Note: the PDK is modified. The flow below ran on ASAP7 with modified .lib files, in which the cells' delays, pin capacitances and power were randomly rescaled. The results are therefore not those of the original ASAP7. The other PDK files (.lef, .gds, wire RC) are unchanged.

$ cat src/rtl/mcpu_regfile_pkg.sv
// Shared CPU package: register-file geometry and named register numbers
// used by the multicycle CPU and its register file.
package mcpu_regfile_pkg;

    localparam int REG_ADDR_W = 5;
    localparam int DATA_W     = 32;
    localparam int REG_COUNT  = 1 << REG_ADDR_W;

    localparam logic [REG_ADDR_W-1:0] REG_ZERO = 5'd0;
    localparam logic [REG_ADDR_W-1:0] REG_RA   = 5'd31;

    // True when an address selects the hardwired zero register.
    function automatic logic isZeroReg(input logic [REG_ADDR_W-1:0] addr);
        return addr == REG_ZERO;
    endfunction

endpackage

$ cat src/rtl/mcpu_regfile_wa_decoder.sv
// One-hot decoder for the register-file write address. At most one bit is
// ever set, and bit 0 never is, because register 0 can never be written.
module mcpu_regfile_wa_decoder #(
    parameter int ADDR_W = 5
) (
    input  logic                   en_i,
    input  logic [ADDR_W-1:0]      addr_i,
    output logic [(1<<ADDR_W)-1:0] onehot_o
);

    // Raise the enable of the addressed register, keep the zero register dark.
    always_comb begin
        onehot_o = '0;
        if (en_i) begin
            onehot_o[addr_i] = 1'b1;
        end
        onehot_o[0] = 1'b0;
    end

endmodule

$ cat src/rtl/mcpu_regfile.sv
// General-purpose register file for the multicycle CPU: 2^ADDR_W words,
// register 0 hardwired to zero, two combinational read ports with optional
// same-cycle write forwarding, and operand latches A/B that capture the
// read data on every clock edge.
module mcpu_regfile #(
    parameter int DATA_W = mcpu_regfile_pkg::DATA_W,
    parameter int ADDR_W = mcpu_regfile_pkg::REG_ADDR_W,
    parameter int BYPASS = 1
) (
    input  logic              clk,
    input  logic              rst,
    input  logic [ADDR_W-1:0] ra1,
    input  logic [ADDR_W-1:0] ra2,
    output logic [DATA_W-1:0] rd1,
    output logic [DATA_W-1:0] rd2,
    input  logic              we,
    input  logic [ADDR_W-1:0] wa,
    input  logic [DATA_W-1:0] wd,
    output logic [DATA_W-1:0] a_q,
    output logic [DATA_W-1:0] b_q
);

    localparam int NREGS = 1 << ADDR_W;

    logic [DATA_W-1:0] regs_q [NREGS];
    logic [DATA_W-1:0] regs_d [NREGS];
    logic [NREGS-1:0]  wen;
    logic              bypass1;
    logic              bypass2;

    mcpu_regfile_wa_decoder #(
        .ADDR_W (ADDR_W)
    ) u_wa_decoder (
        .en_i     (we),
        .addr_i   (wa),
        .onehot_o (wen)
    );

    // Next register contents: only the decoded register takes the write data.
    always_comb begin
        for (int i = 0; i < NREGS; i++) begin
            regs_d[i] = wen[i] ? wd : regs_q[i];
        end
        regs_d[0] = '0;
    end

    // Register storage; reset clears everything and wins over a pending write.
    always_ff @(posedge clk) begin
        if (rst) begin
            for (int i = 0; i < NREGS; i++) begin
                regs_q[i] <= '0;
            end
        end else begin
            for (int i = 0; i < NREGS; i++) begin
                regs_q[i] <= regs_d[i];
            end
        end
    end

    // Forwarding hits: a live write to a nonzero register that is being read.
    always_comb begin
        bypass1 = (BYPASS != 0) && we && (wa != '0) && (wa == ra1);
        bypass2 = (BYPASS != 0) && we && (wa != '0) && (wa == ra2);
    end

    // Read port 1: zero register first, then forwarded data, then storage.
    always_comb begin
        rd1 = regs_q[ra1];
        if (ra1 == '0) begin
            rd1 = '0;
        end else if (bypass1) begin
            rd1 = wd;
        end
    end

    // Read port 2: same priority as port 1, evaluated independently.
    always_comb begin
        rd2 = regs_q[ra2];
        if (ra2 == '0) begin
            rd2 = '0;
        end else if (bypass2) begin
            rd2 = wd;
        end
    end

    // Operand latches hold the (possibly forwarded) read data for the next state.
    always_ff @(posedge clk) begin
        if (rst) begin
            a_q <= '0;
            b_q <= '0;
        end else begin
            a_q <= rd1;
            b_q <= rd2;
        end
    end

endmodule

$ cat config.mk
export PLATFORM = asap7
export DESIGN_NAME = mcpu_regfile
export DESIGN_NICKNAME = d
export VERILOG_FILES = /design/src/rtl/mcpu_regfile_pkg.sv /design/src/rtl/mcpu_regfile_wa_decoder.sv /design/src/rtl/mcpu_regfile.sv
export SDC_FILE = /design/constraint.sdc
export NUM_CORES = 2
export LEC_CHECK = 0
export ABC_AREA = 1
export BUFFER_PORTS_ARGS = -buffer_cell BUFx2_ASAP7_75t_R
export CAP_MARGIN = 10
export CORE_MARGIN = 2
export CORE_UTILIZATION = 35
export CORNER = TC
export DETAILED_ROUTE_END_ITERATION = 8
export PLACE_DENSITY = 0.52
export SLEW_MARGIN = 10
export SYNTH_ARGS = -nofsm -noshare
export SYNTH_HDL_FRONTEND = slang
export SYNTH_SLANG_ARGS = --single-unit
export TC_NLDM_LIB_FILES = /design/modified/asap7sc7p5t_AO_RVT_TT_nldm_211120.lib /design/modified/asap7sc7p5t_INVBUF_RVT_TT_nldm_220122.lib /design/modified/asap7sc7p5t_OA_RVT_TT_nldm_211120.lib /design/modified/asap7sc7p5t_SIMPLE_RVT_TT_nldm_211120.lib /design/modified/asap7sc7p5t_SEQ_RVT_TT_nldm_220123.lib
$ cat constraint.sdc
# times in ps, capacitances in fF
create_clock -name clk -period 510 [get_ports clk]
set_input_delay 76.5 -clock clk [delete_from_list [all_inputs] [get_ports clk]]
set_output_delay 76.5 -clock clk [all_outputs]
set_load 1 [all_outputs]
$ cat asap7_excerpts/config.mk
# Some lines of asap7/config.mk
# A value set with ?= is a default, which the design's own settings replace.
export DONT_USE_CELLS          = *x1p*_ASAP7* *xp*_ASAP7*
export DONT_USE_CELLS          += SDF* ICG*
export MIN_ROUTING_LAYER       ?= M2
export MIN_CLK_ROUTING_LAYER   ?= M4
export MAX_ROUTING_LAYER       ?= M7
$ cat asap7_excerpts/tech.lef
# Some lines of asap7/lef/asap7_tech_1x_201209.lef
LAYER M1
  TYPE ROUTING ;
  DIRECTION VERTICAL ;
  PITCH 0.036 ;
  WIDTH 0.018 ;
END M1
LAYER M2
  TYPE ROUTING ;
  DIRECTION HORIZONTAL ;
  WIDTH 0.018 ;
  PITCH 0.045 0.036 ;
END M2
LAYER M3
  TYPE ROUTING ;
  DIRECTION VERTICAL ;
  PITCH 0.036 ;
  WIDTH 0.018 ;
END M3
LAYER M4
  TYPE ROUTING ;
  DIRECTION HORIZONTAL ;
  PITCH 0.048 ;
  WIDTH 0.024 ;
END M4
LAYER M5
  TYPE ROUTING ;
  DIRECTION VERTICAL ;
  PITCH 0.048 ;
  WIDTH 0.024 ;
END M5
LAYER M6
  TYPE ROUTING ;
  DIRECTION HORIZONTAL ;
  PITCH 0.064 ;
  WIDTH 0.032 ;
END M6
LAYER M7
  TYPE ROUTING ;
  DIRECTION VERTICAL ;
  PITCH 0.064 ;
  WIDTH 0.032 ;
  TYPE ROUTING ;
  DIRECTION VERTICAL ;
END M7
# Some lines of asap7/lef/asap7sc7p5t_28_R_1x_220121a.lef
SITE asap7sc7p5t
  CLASS CORE ;
  SIZE 0.054 BY 0.270 ;
END asap7sc7p5t
$ cat asap7_excerpts/setRC.tcl
# Some lines of asap7/setRC.tcl
# Resistance in kohm and capacitance in fF, per um of wire. Final timing uses extracted values instead.
set_layer_rc -layer M2 -resistance 4.62311E-02 -capacitance 1.84542E-01
set_layer_rc -layer M3 -resistance 3.63251E-02 -capacitance 1.53955E-01
set_layer_rc -layer M4 -resistance 2.03083E-02 -capacitance 1.89434E-01
set_layer_rc -layer M5 -resistance 1.93005E-02 -capacitance 1.71593E-01
set_layer_rc -layer M6 -resistance 1.18619E-02 -capacitance 1.76146E-01
set_layer_rc -layer M7 -resistance 1.25311E-02 -capacitance 1.47030E-01
set_wire_rc -signal -resistance 3.23151E-02 -capacitance 1.73323E-01
set_wire_rc -clock -resistance 5.13971E-02 -capacitance 1.44549E-01
$ cat asap7_excerpts/modified/cells.lib
/* Modified .lib (not the original ASAP7 values) */
/* Excerpt of the modified library that the flow read. Cells: for some kinds of gate, the type with
   the most total area after synthesis. It also covers part of the worst setup path after layout.
   Some of that path's arcs have their delay table, with only the index points near the path's slews
   and loads. The other tables are samples, cut to their first index points. All files have the
   units and conditions of the first. Everything else is left out. */
/* /design/modified/asap7sc7p5t_AO_RVT_TT_nldm_211120.lib (modified) */
library (asap7sc7p5t_AO_RVT_TT_nldm_211120) {
  delay_model : table_lookup;
  capacitive_load_unit (1,ff);
  leakage_power_unit : "1pW";
  time_unit : "1ps";
  voltage_unit : "1V";
  nom_voltage : 0.7;
  lu_table_template (delay_template_7x7_x1) {
    variable_1 : input_net_transition;
    variable_2 : total_output_net_capacitance;
  }
  cell (AO21x1_ASAP7_75t_R) {
    area : 0.08748;
    leakage_power () {
      value : 194.133;
    }
    pin (Y) {
      direction : output;
      function : "(A1 * A2) + (B)";
      max_capacitance : 46.08;
      timing () {
        related_pin : "A1";
        timing_sense : positive_unate;
        timing_type : combinational;
        cell_rise (delay_template_7x7_x1) {
          index_1 ("5, 10");
          index_2 ("0.72, 1.44");
          values ( \
            "18.0065, 21.5407", \
            "19.203, 22.7355" \
          );
        }
      }
    }
    pin (A1) {
      direction : input;
      capacitance : 0.45594;
    }
    pin (A2) {
      direction : input;
      capacitance : 0.467416;
    }
    pin (B) {
      direction : input;
      capacitance : 0.468004;
    }
  }
}
/* /design/modified/asap7sc7p5t_INVBUF_RVT_TT_nldm_220122.lib (modified) */
library (asap7sc7p5t_INVBUF_RVT_TT_nldm_211120) {
  lu_table_template (delay_template_7x7_x1) {
    variable_1 : input_net_transition;
    variable_2 : total_output_net_capacitance;
  }
  cell (BUFx2_ASAP7_75t_R) {
    area : 0.0729;
    leakage_power () {
      value : 210.096;
    }
    pin (Y) {
      direction : output;
      function : "A";
      max_capacitance : 92.16;
      timing () {
        related_pin : "A";
        timing_sense : positive_unate;
        timing_type : combinational;
        cell_fall (delay_template_7x7_x1) {
          index_1 ("5, 10, 20");
          index_2 ("1.44, 2.88, 5.76");
          values ( \
            "19.0231, 22.1632, 27.5839", \
            "20.7589, 23.9214, 29.3427", \
            "24.5493, 27.6237, 32.976" \
          );
        }
      }
    }
    pin (A) {
      direction : input;
      capacitance : 0.390024;
    }
  }
  cell (BUFx3_ASAP7_75t_R) {
    area : 0.08748;
    pin (Y) {
      direction : output;
      function : "A";
      max_capacitance : 92.16;
      timing () {
        related_pin : "A";
        timing_sense : positive_unate;
        timing_type : combinational;
        cell_rise (delay_template_7x7_x1) {
          index_1 ("20, 40, 80, 160");
          index_2 ("23.04, 46.08, 92.16");
          values ( \
            "51.6321, 83.0908, 145.868", \
            "57.2461, 88.5545, 151.363", \
            "64.7273, 96.1075, 158.966", \
            "74.7915, 106.283, 169.403" \
          );
        }
      }
    }
    pin (A) {
      direction : input;
      capacitance : 0.459601;
    }
  }
  cell (BUFx6f_ASAP7_75t_R) {
    area : 0.1458;
    pin (Y) {
      direction : output;
      function : "A";
      max_capacitance : 184.32;
      timing () {
        related_pin : "A";
        timing_sense : positive_unate;
        timing_type : combinational;
        cell_fall (delay_template_7x7_x1) {
          index_1 ("40, 80");
          index_2 ("5.76, 11.52, 23.04");
          values ( \
            "30.4904, 34.506, 41.4693", \
            "39.2567, 43.4399, 50.5836" \
          );
        }
      }
    }
    pin (A) {
      direction : input;
      capacitance : 0.878095;
    }
  }
  cell (INVx1_ASAP7_75t_R) {
    area : 0.04374;
    leakage_power () {
      value : 77.2498;
    }
    pin (Y) {
      direction : output;
      function : "!A";
      max_capacitance : 46.08;
    }
    pin (A) {
      direction : input;
      capacitance : 0.619928;
    }
  }
  cell (INVx8_ASAP7_75t_R) {
    area : 0.1458;
    pin (Y) {
      direction : output;
      function : "!A";
      max_capacitance : 368.64;
      timing () {
        related_pin : "A";
        timing_sense : negative_unate;
        timing_type : combinational;
        cell_rise (delay_template_7x7_x1) {
          index_1 ("10, 20");
          index_2 ("11.52, 23.04");
          values ( \
            "19.5446, 29.4486", \
            "25.6017, 35.8383" \
          );
        }
      }
    }
    pin (A) {
      direction : input;
      capacitance : 4.61057;
    }
  }
}
/* /design/modified/asap7sc7p5t_OA_RVT_TT_nldm_211120.lib (modified) */
library (asap7sc7p5t_OA_RVT_TT_nldm_211120) {
  lu_table_template (delay_template_7x7_x1) {
    variable_1 : input_net_transition;
    variable_2 : total_output_net_capacitance;
  }
  power_lut_template (power_template_7x7_x1) {
    variable_1 : input_transition_time;
    variable_2 : total_output_net_capacitance;
  }
  cell (OAI22x1_ASAP7_75t_R) {
    area : 0.1458;
    leakage_power () {
      value : 186.501;
    }
    pin (Y) {
      direction : output;
      function : "(!A1 * !A2) + (!B1 * !B2)";
      max_capacitance : 46.08;
      timing () {
        related_pin : "A1";
        timing_sense : negative_unate;
        timing_type : combinational;
        cell_rise (delay_template_7x7_x1) {
          index_1 ("5, 10");
          index_2 ("0.72, 1.44");
          values ( \
            "14.2473, 18.3258", \
            "15.966, 20.0568" \
          );
        }
      }
      internal_power () {
        related_pin : "B2";
        when : "(!A1 * A2 * !B1)";
        rise_power (power_template_7x7_x1) {
          index_1 ("5, 10");
          index_2 ("0.72, 1.44, 2.88");
          values ( \
            "0.50923, 0.510342, 0.512408", \
            "0.501169, 0.501363, 0.506919" \
          );
        }
      }
    }
    pin (A1) {
      direction : input;
      capacitance : 0.888324;
    }
    pin (A2) {
      direction : input;
      capacitance : 1.00281;
    }
    pin (B1) {
      direction : input;
      capacitance : 0.812361;
    }
    pin (B2) {
      direction : input;
      capacitance : 0.931086;
    }
  }
}
/* /design/modified/asap7sc7p5t_SIMPLE_RVT_TT_nldm_211120.lib (modified) */
library (asap7sc7p5t_SIMPLE_RVT_TT_nldm_211120) {
  lu_table_template (delay_template_7x7_x1) {
    variable_1 : input_net_transition;
    variable_2 : total_output_net_capacitance;
  }
  power_lut_template (power_template_7x7_x1) {
    variable_1 : input_transition_time;
    variable_2 : total_output_net_capacitance;
  }
  cell (AND3x1_ASAP7_75t_R) {
    area : 0.08748;
    leakage_power () {
      value : 188.421;
    }
    pin (Y) {
      direction : output;
      function : "(A * B * C)";
      max_capacitance : 46.08;
      timing () {
        related_pin : "A";
        timing_sense : positive_unate;
        timing_type : combinational;
        cell_rise (delay_template_7x7_x1) {
          index_1 ("5, 10");
          index_2 ("0.72, 1.44");
          values ( \
            "28.6932, 33.6481", \
            "30.3907, 35.4076" \
          );
        }
      }
    }
    pin (A) {
      direction : input;
      capacitance : 0.418726;
    }
    pin (B) {
      direction : input;
      capacitance : 0.392641;
    }
    pin (C) {
      direction : input;
      capacitance : 0.392126;
    }
  }
  cell (NAND2x1_ASAP7_75t_R) {
    area : 0.08748;
    pin (Y) {
      direction : output;
      function : "(!A) + (!B)";
      max_capacitance : 46.08;
      timing () {
        related_pin : "B";
        timing_sense : negative_unate;
        timing_type : combinational;
        cell_fall (delay_template_7x7_x1) {
          index_1 ("40, 80, 160, 320");
          index_2 ("0.72, 1.44");
          values ( \
            "11.2262, 14.7023", \
            "13.9036, 18.6075", \
            "16.7651, 23.1599", \
            "18.7944, 27.6241" \
          );
        }
      }
    }
    pin (A) {
      direction : input;
      capacitance : 0.70303;
    }
    pin (B) {
      direction : input;
      capacitance : 0.703135;
    }
  }
  cell (NAND3x1_ASAP7_75t_R) {
    area : 0.16038;
    leakage_power () {
      value : 125.175;
    }
    pin (Y) {
      direction : output;
      function : "(!A) + (!B) + (!C)";
      max_capacitance : 46.08;
      timing () {
        related_pin : "B";
        timing_sense : negative_unate;
        timing_type : combinational;
        cell_rise (delay_template_7x7_x1) {
          index_1 ("10, 20, 40");
          index_2 ("0.72, 1.44");
          values ( \
            "12.1384, 14.7836", \
            "15.2608, 17.9194", \
            "20.5362, 23.9019" \
          );
        }
        cell_fall (delay_template_7x7_x1) {
          index_1 ("20, 40, 80, 160");
          index_2 ("0.72, 1.44, 2.88, 5.76");
          values ( \
            "10.1705, 12.2616, 16.0251, 23.0813", \
            "12.4432, 15.058, 19.4658, 27.3046", \
            "15.0608, 18.6115, 24.4272, 33.8166", \
            "17.0784, 22.1177, 30.1878, 42.9424" \
          );
        }
      }
      internal_power () {
        related_pin : "C";
        rise_power (power_template_7x7_x1) {
          index_1 ("5, 10, 20");
          index_2 ("0.72, 1.44");
          values ( \
            "0.786112, 0.786034", \
            "0.771242, 0.77495", \
            "0.762925, 0.759242" \
          );
        }
      }
    }
    pin (A) {
      direction : input;
      capacitance : 0.918442;
    }
    pin (B) {
      direction : input;
      capacitance : 0.894834;
    }
    pin (C) {
      direction : input;
      capacitance : 0.85768;
    }
  }
  cell (NOR2x1_ASAP7_75t_R) {
    area : 0.08748;
    leakage_power () {
      value : 161.664;
    }
    pin (Y) {
      direction : output;
      function : "(!A * !B)";
      max_capacitance : 46.08;
      timing () {
        related_pin : "A";
        timing_sense : negative_unate;
        timing_type : combinational;
        cell_rise (delay_template_7x7_x1) {
          index_1 ("5, 10");
          index_2 ("0.72, 1.44, 2.88");
          values ( \
            "12.7247, 16.5714, 24.1493", \
            "14.7862, 18.6633, 26.2806" \
          );
        }
      }
    }
    pin (A) {
      direction : input;
      capacitance : 1.04141;
    }
    pin (B) {
      direction : input;
      capacitance : 1.05787;
    }
  }
  cell (OR3x1_ASAP7_75t_R) {
    area : 0.08748;
    leakage_power () {
      value : 106.689;
    }
    pin (Y) {
      direction : output;
      function : "(A) + (B) + (C)";
      max_capacitance : 46.08;
      timing () {
        related_pin : "A";
        timing_sense : positive_unate;
        timing_type : combinational;
        cell_rise (delay_template_7x7_x1) {
          index_1 ("5, 10, 20");
          index_2 ("0.72, 1.44");
          values ( \
            "14.103, 17.3469", \
            "15.8792, 19.117", \
            "18.9267, 22.1723" \
          );
        }
      }
    }
    pin (A) {
      direction : input;
      capacitance : 0.455462;
    }
    pin (B) {
      direction : input;
      capacitance : 0.425858;
    }
    pin (C) {
      direction : input;
      capacitance : 0.426078;
    }
  }
  cell (XNOR2x1_ASAP7_75t_R) {
    area : 0.17496;
    leakage_power () {
      value : 239.318;
    }
    pin (Y) {
      direction : output;
      function : "(A * B) + (!A * !B)";
      max_capacitance : 46.08;
      timing () {
        related_pin : "A";
        timing_sense : positive_unate;
        timing_type : combinational;
        when : "B";
        cell_rise (delay_template_7x7_x1) {
          index_1 ("5, 10, 20");
          index_2 ("0.72, 1.44, 2.88");
          values ( \
            "22.3006, 24.8145, 28.826", \
            "23.9614, 26.3648, 30.4684", \
            "27.5831, 29.9745, 34.1262" \
          );
        }
      }
    }
    pin (A) {
      direction : input;
      capacitance : 1.12447;
    }
    pin (B) {
      direction : input;
      capacitance : 1.1221;
    }
  }
}
/* /design/modified/asap7sc7p5t_SEQ_RVT_TT_nldm_220123.lib (modified) */
library (asap7sc7p5t_SEQ_RVT_TT_nldm_220123) {
  lu_table_template (delay_template_7x7) {
    variable_1 : input_net_transition;
    variable_2 : total_output_net_capacitance;
  }
  power_lut_template (passive_power_template_7x1) {
    variable_1 : input_transition_time;
  }
  cell (DFFHQNx1_ASAP7_75t_R) {
    area : 0.2916;
    leakage_power () {
      value : 229.737;
    }
    pin (QN) {
      direction : output;
      function : "IQN";
      max_capacitance : 46.08;
      timing () {
        related_pin : "CLK";
        timing_sense : non_unate;
        timing_type : rising_edge;
        cell_rise (delay_template_7x7) {
          index_1 ("5, 10");
          index_2 ("0.72, 1.44, 2.88");
          values ( \
            "42.6659, 47.1002, 54.3224", \
            "44.2363, 48.6756, 55.8993" \
          );
        }
      }
    }
    pin (CLK) {
      direction : input;
      capacitance : 0.441504;
      internal_power () {
        when : "(!D * !QN)";
        fall_power (passive_power_template_7x1) {
          index_1 ("5, 10, 20");
          values ( \
            "0.786157, 0.781455, 0.773373" \
          );
        }
      }
    }
    pin (D) {
      direction : input;
      capacitance : 0.519704;
    }
    ff (IQN,IQNN) {
      clocked_on : "CLK";
      next_state : "!D";
    }
  }
}
# results with the modified .lib
The excerpt's cells in the synthesized netlist:

Cells by type
* DFFHQNx1: count 1056, total area 307.930 um^2
* NAND3x1: count 1859, total area 298.146 um^2
* NAND2x1: count 2164, total area 189.307 um^2
* OAI22x1: count 512, total area 74.650 um^2
* BUFx2: count 485, total area 35.356 um^2
* NOR2x1: count 390, total area 34.117 um^2
* AO21x1: count 366, total area 32.018 um^2
* BUFx3: count 158, total area 13.822 um^2
* INVx1: count 172, total area 7.523 um^2
* BUFx6f: count 26, total area 3.791 um^2
* XNOR2x1: count 4, total area 0.700 um^2
* OR3x1: count 6, total area 0.525 um^2
* AND3x1: count 5, total area 0.437 um^2
* other types (14): count 420, total area 53.727 um^2
* all cells: count 7623, total area 1052.049 um^2

Cell delays on the worst setup path of the routed design:

Loads are pin plus wire capacitance. Wire resistance can move a delay away from a plain table lookup.

* path type: input-to-output
* arrival at the input port: 76.5 ps

Arcs
* BUFx8: arc A to Y, edge in and out fall to fall, input wire delay 0.1 ps, input slew 0.2 ps, fanout 20, load capacitance 25.35 fF, arc delay 29.2 ps, arrival at the output 105.8 ps
* BUFx6f: arc A to Y, edge in and out fall to fall, input wire delay 14.2 ps, input slew 55.3 ps, fanout 4, load capacitance 7.05 fF, arc delay 34.6 ps, arrival at the output 154.6 ps
* INVx8: arc A to Y, edge in and out fall to rise, input wire delay 0.4 ps, input slew 15.1 ps, fanout 20, load capacitance 22.54 fF, arc delay 30.1 ps, arrival at the output 185.1 ps
* BUFx3: arc A to Y, edge in and out rise to rise, input wire delay 1.6 ps, input slew 52.7 ps, fanout 29, load capacitance 30.52 fF, arc delay 56.5 ps, arrival at the output 243.3 ps
* NAND2x1: arc B to Y, edge in and out rise to fall, input wire delay 26.9 ps, input slew 134.0 ps, fanout 1, load capacitance 1.05 fF, arc delay 18.5 ps, arrival at the output 288.7 ps
* NAND3x1: arc A to Y, edge in and out fall to rise, input wire delay 0.1 ps, input slew 25.8 ps, fanout 1, load capacitance 0.94 fF, arc delay 15.0 ps, arrival at the output 303.8 ps
* NAND3x1: arc B to Y, edge in and out rise to fall, input wire delay 0.0 ps, input slew 38.6 ps, fanout 1, load capacitance 0.97 fF, arc delay 13.2 ps, arrival at the output 317.0 ps
* NAND3x1: arc B to Y, edge in and out fall to rise, input wire delay 0.1 ps, input slew 18.0 ps, fanout 1, load capacitance 1.39 fF, arc delay 17.0 ps, arrival at the output 334.1 ps
* NAND3x1: arc B to Y, edge in and out rise to fall, input wire delay 0.2 ps, input slew 42.0 ps, fanout 1, load capacitance 3.07 fF, arc delay 19.9 ps, arrival at the output 354.3 ps
* NAND3x1: arc A to Y, edge in and out fall to rise, input wire delay 1.0 ps, input slew 28.4 ps, fanout 2, load capacitance 4.79 fF, arc delay 29.2 ps, arrival at the output 384.4 ps
* NAND2x1: arc B to Y, edge in and out rise to fall, input wire delay 2.7 ps, input slew 49.9 ps, fanout 1, load capacitance 0.48 fF, arc delay 10.6 ps, arrival at the output 397.7 ps
* BUFx2: arc A to Y, edge in and out fall to fall, input wire delay 0.0 ps, input slew 12.4 ps, fanout 1, load capacitance 1.62 fF, arc delay 22.0 ps, arrival at the output 419.7 ps

* arrival time: 420.0 ps
* required time: 433.5 ps
* setup slack: 13.5 ps

# results with the modified .lib
==> summary.log <==
qor: timing.timing.hold.ws 18.5 ps
qor: clock_tree.cts_made_buffers 81
qor: drt.detailroute.via_count 72935
qor: drt.routedWlPerCell 4.05 µm
qor: drt.antenna_violating_nets_post_route 0
qor: drt.first_pass_iters 7
qor: min_path.hold_path.class primary input to flop
qor: synth.ys_ff_latch 1056
qor: clock_tree.clk-insertion-delay-late 106 ps
qor: critical_path.timing.critical_path.slowest_cell_delay 56 ps
qor: power.power.density_cell_area 7240 nW/µm²
qor: timing.setup_tns 0 ps
qor: synth.synth.top_cells.by_area DFFHQNx1 (29%), NAND3x1 (28%), NAND2x1 (18%)
qor: critical_path.crit_arrival 420 ps
qor: clock_tree.number_of_clock_sinks 1056
qor: critical_path.timing.critical_path.fanout_max 29
qor: synth.post-synth-top-area-fraction 0.293
qor: global_route.first_pass_grt_wire_length 45.3 mm
qor: power.clkPwrFrac 0.361
qor: timing.timing.final.setup_violations 0
qor: timing.rsz0062_at_grt false
qor: finish.area_delta_synth_final 5.37%
qor: clock_tree.cts.repair.resized 0
qor: place.io_buffer_count 177
qor: die.core.rowCount 202
qor: place.place_congestion 0.583
qor: power.netSwitchingPower 1850 µW
qor: global_route.globalRouteOverflowTotal 0
qor: synth.synthesis.area_per_instance 0.138 µm²
qor: finish.final_nets 7617
qor: power.seqPwrFrac 0.458
qor: timing.minimum_clock_period 496 ps
qor: timing.timing.final.crit_share 0.973
qor: drt.drcViolationCount 0
qor: drt.starting_drt_drc_count 1255
qor: critical_path.critPathBufInv 5
qor: timing.achievable-frequency 2010 MHz
qor: timing.post_route_skew 9.52 ps
qor: critical_path.type_of_the_setup_path_with_the_least_slack primary input to primary output
qor: drt.drt-total-wl 33.3 mm
qor: run_status.outcome completed
qor: synth.ys_seq_area_frac 0.293
qor: synth.synthTopCellsByCount NAND2x1 (2164), NAND3x1 (1859), DFFHQNx1 (1056), OAI22x1 (512), BUFx2 (485)
qor: finish.post_route_cells_drive_above_1_share 0.104
qor: critical_path.timing.critical_path.mode_cell NAND3x1
qor: finish.final_core_utilization 0.371
qor: timing.finalHoldViolCount 0
qor: critical_path.critPathLaunchType primary input
qor: critical_path.critPathSlowestCell BUFx3
qor: clock_tree.clock_tree.buffer_depth 3
qor: die.core_area 2990 µm²
qor: clock_tree.cts.clk_slew.worst_paths 15 ps
qor: power.pint 6180 µW
qor: clock_tree.htreeDepth 3
qor: global_route.overall_global_routing_usage 0.111
qor: synth.netlist_area 1050 µm²
qor: power.power.share.switching 0.230
qor: finish.design_area 1110 µm²
qor: clock_tree.ctsRootBufferMaster BUFx16f
qor: place.place_worst_setup_slack 31.2 ps
qor: die.die_width 58.8 µm
qor: die.top_level_ports 178
qor: timing.worstMarginPinSlew 229 ps
qor: timing.slew_violations 0
qor: synth.ys_types 27
qor: die.die_area 3460 µm²
qor: synth.synth.most_common_cell NAND2x1
qor: synth.synthCells 7623
qor: power.combinationalPowerShare 0.182
qor: drt.post_drt_via_cell_ratio 8.85
qor: global_route.grt_start_max_net_pins 74
qor: synth.yosysWarnings 1
qor: place.placed_area 1060 µm²
qor: power.leakage 0.970 µW
qor: power.ir_drop 3170 µV
qor: critical_path.cpLargestDelayFamily buffers and inverters
qor: critical_path.setup.worst_path.end_class primary output
qor: synth.yosys_most_used_dff DFFHQNx1
qor: critical_path.cell_by_cell_trace_of_the_critical_path BUFx8, BUFx6f, INVx8, BUFx3, NAND2x1, NAND3x1, NAND3x1, NAND3x1, NAND3x1, NAND3x1, NAND2x1, BUFx2
qor: die.chipHeight 58.8 µm
qor: die.initial_core_utilization 0.352
qor: critical_path.worst_ep_required_time 434 ps
qor: place.detailedPlacementHpwl 21.1 mm
qor: finish.fillers 13604
qor: synth.postSynthNetCount 7673
qor: global_route.via_count_of_the_first_global_routing_pass 61988
qor: flow_run.drv_cap 0
qor: synth.ys_async_sr_fraction 0
qor: clock_tree.clock_tree_from_tritoncts done
qor: timing.final_critical_path_setup_slack 13.5 ps
qor: finish.insertedDiodeCount 0
qor: synth.post-synth-top-area-cell DFFHQNx1
qor: timing.timing.slew.headroom 0.286
-- worst register-to-register path, delay by kind of cell (launching register included) --
family	cells	stage delay, ps
simple gates	5	86
flops	1	51
buf+inv	1	35
compound gates	1	31
-- registers in the layout, summed over array words and instances, names as in the netlist --
register  flops
regs_q      992
a_q          32
b_q          32
-- layer usage --
| layer | GRT usage | share of wire | wire [µm] |
|---|---|---|---|
| M7 | 0.000554 | 0.00057 | 19 |
| M6 | 0.000159 | 0.00015 | 5 |
| M5 | 0.0164 | 0.022 | 742 |
| M4 | 0.0226 | 0.087 | 2910 |
| M3 | 0.239 | 0.51 | 16900 |
| M2 | 0.255 | 0.38 | 12800 |
-- layout make-up --
type	count	area (µm²)	area share
Tap cell	608	17.7	0.0160
Clock inverter	30	3.00	0.00271
Timing Repair Buffer	591	58.7	0.0529
Inverter	187	9.00	0.00811
Clock buffer	116	40.7	0.0367
Multi-Input combinational cell	5650	672	0.606
Sequential cell	1056	308	0.278
-- worst paths after layout --
path	slack (ps)	cells after the start	to	startpoint
worst max-delay path	14	12	rd2[16]	ra2[0]
worst min-delay path	18	2	regs_q[16][16]$_SDFFCE_PN0P_	wd[16]
worst max register to register	283	7	a_q[17]$_SDFF_PP0_	regs_q[1][17]$_SDFFCE_PN0P_
worst min register to register	51	1	regs_q[1][30]$_SDFFCE_PN0P_	regs_q[1][30]$_SDFFCE_PN0P_
-- cells by family (layout without fill, tap and decap cells) --
| group | after synthesis | count (layout) | share of synthesized area |
|---|---|---|---|
| compound gates | 1199 | 1199 | 0.137 |
| xor+xnor | 10 | 10 | 0.00158 |
| buf+inv | 917 | 924 | 0.0692 |
| flops | 1056 | 1056 | 0.293 |
| simple gates | 4441 | 4441 | 0.499 |
-- per-stage QoR --
stage | power, µW | std cells
after floorplan | 4930 | 7623
after global placement | 5220 | 8061
after detailed placement | 5220 | 8061
after CTS | 8040 | 8235
after global routing | 8180 | 8238
final | 8030 | 8238
-- power groups by stage --
| stage | registers [µW] | clock network, µW | logic [µW] |
|---|---|---|---|
| 3_3_place_gp | 3770 | 0 | 1440 |
| 6_report | 3670 | 2890 | 1460 |
| 3_5_place_dp | 3770 | 0 | 1450 |
| 5_1_grt | 3680 | 2990 | 1510 |
| 4_1_cts | 3680 | 2910 | 1450 |
| 2_1_floorplan | 3760 | 0 | 1170 |
-- timing repair --
action,CTS,global route
setup buffers,0,0
hold buffers,28,0
endpoints found under the hold margin,78,0
-- cell usage in the layout, fill, tap and decap left out, types with 3 or more instances in the layout --
cell,instances
BUFx10,17
BUFx2,196
OAI22x1,512
INVx1,165
INVx3,17
AO21x2,14
AO21x1,352
INVx2,17
AOI21x1,193
NAND2x1,2164
INVx8,3
XOR2x2,4
OAI21x1,96
AND2x2,3
INVx4,8
DFFHQNx1,1056
CKINVDCx8,3
BUFx8,4
BUFx16f,4
NAND2x2,12
AO22x1,32
BUFx3,253
XNOR2x1,4
NAND3x1,1859
AND3x1,5
BUFx24,81
BUFx6f,149
NOR2x1,390
INVx6,3
OR3x1,6
No activity file was read; power rests on OpenSTA's default activity.
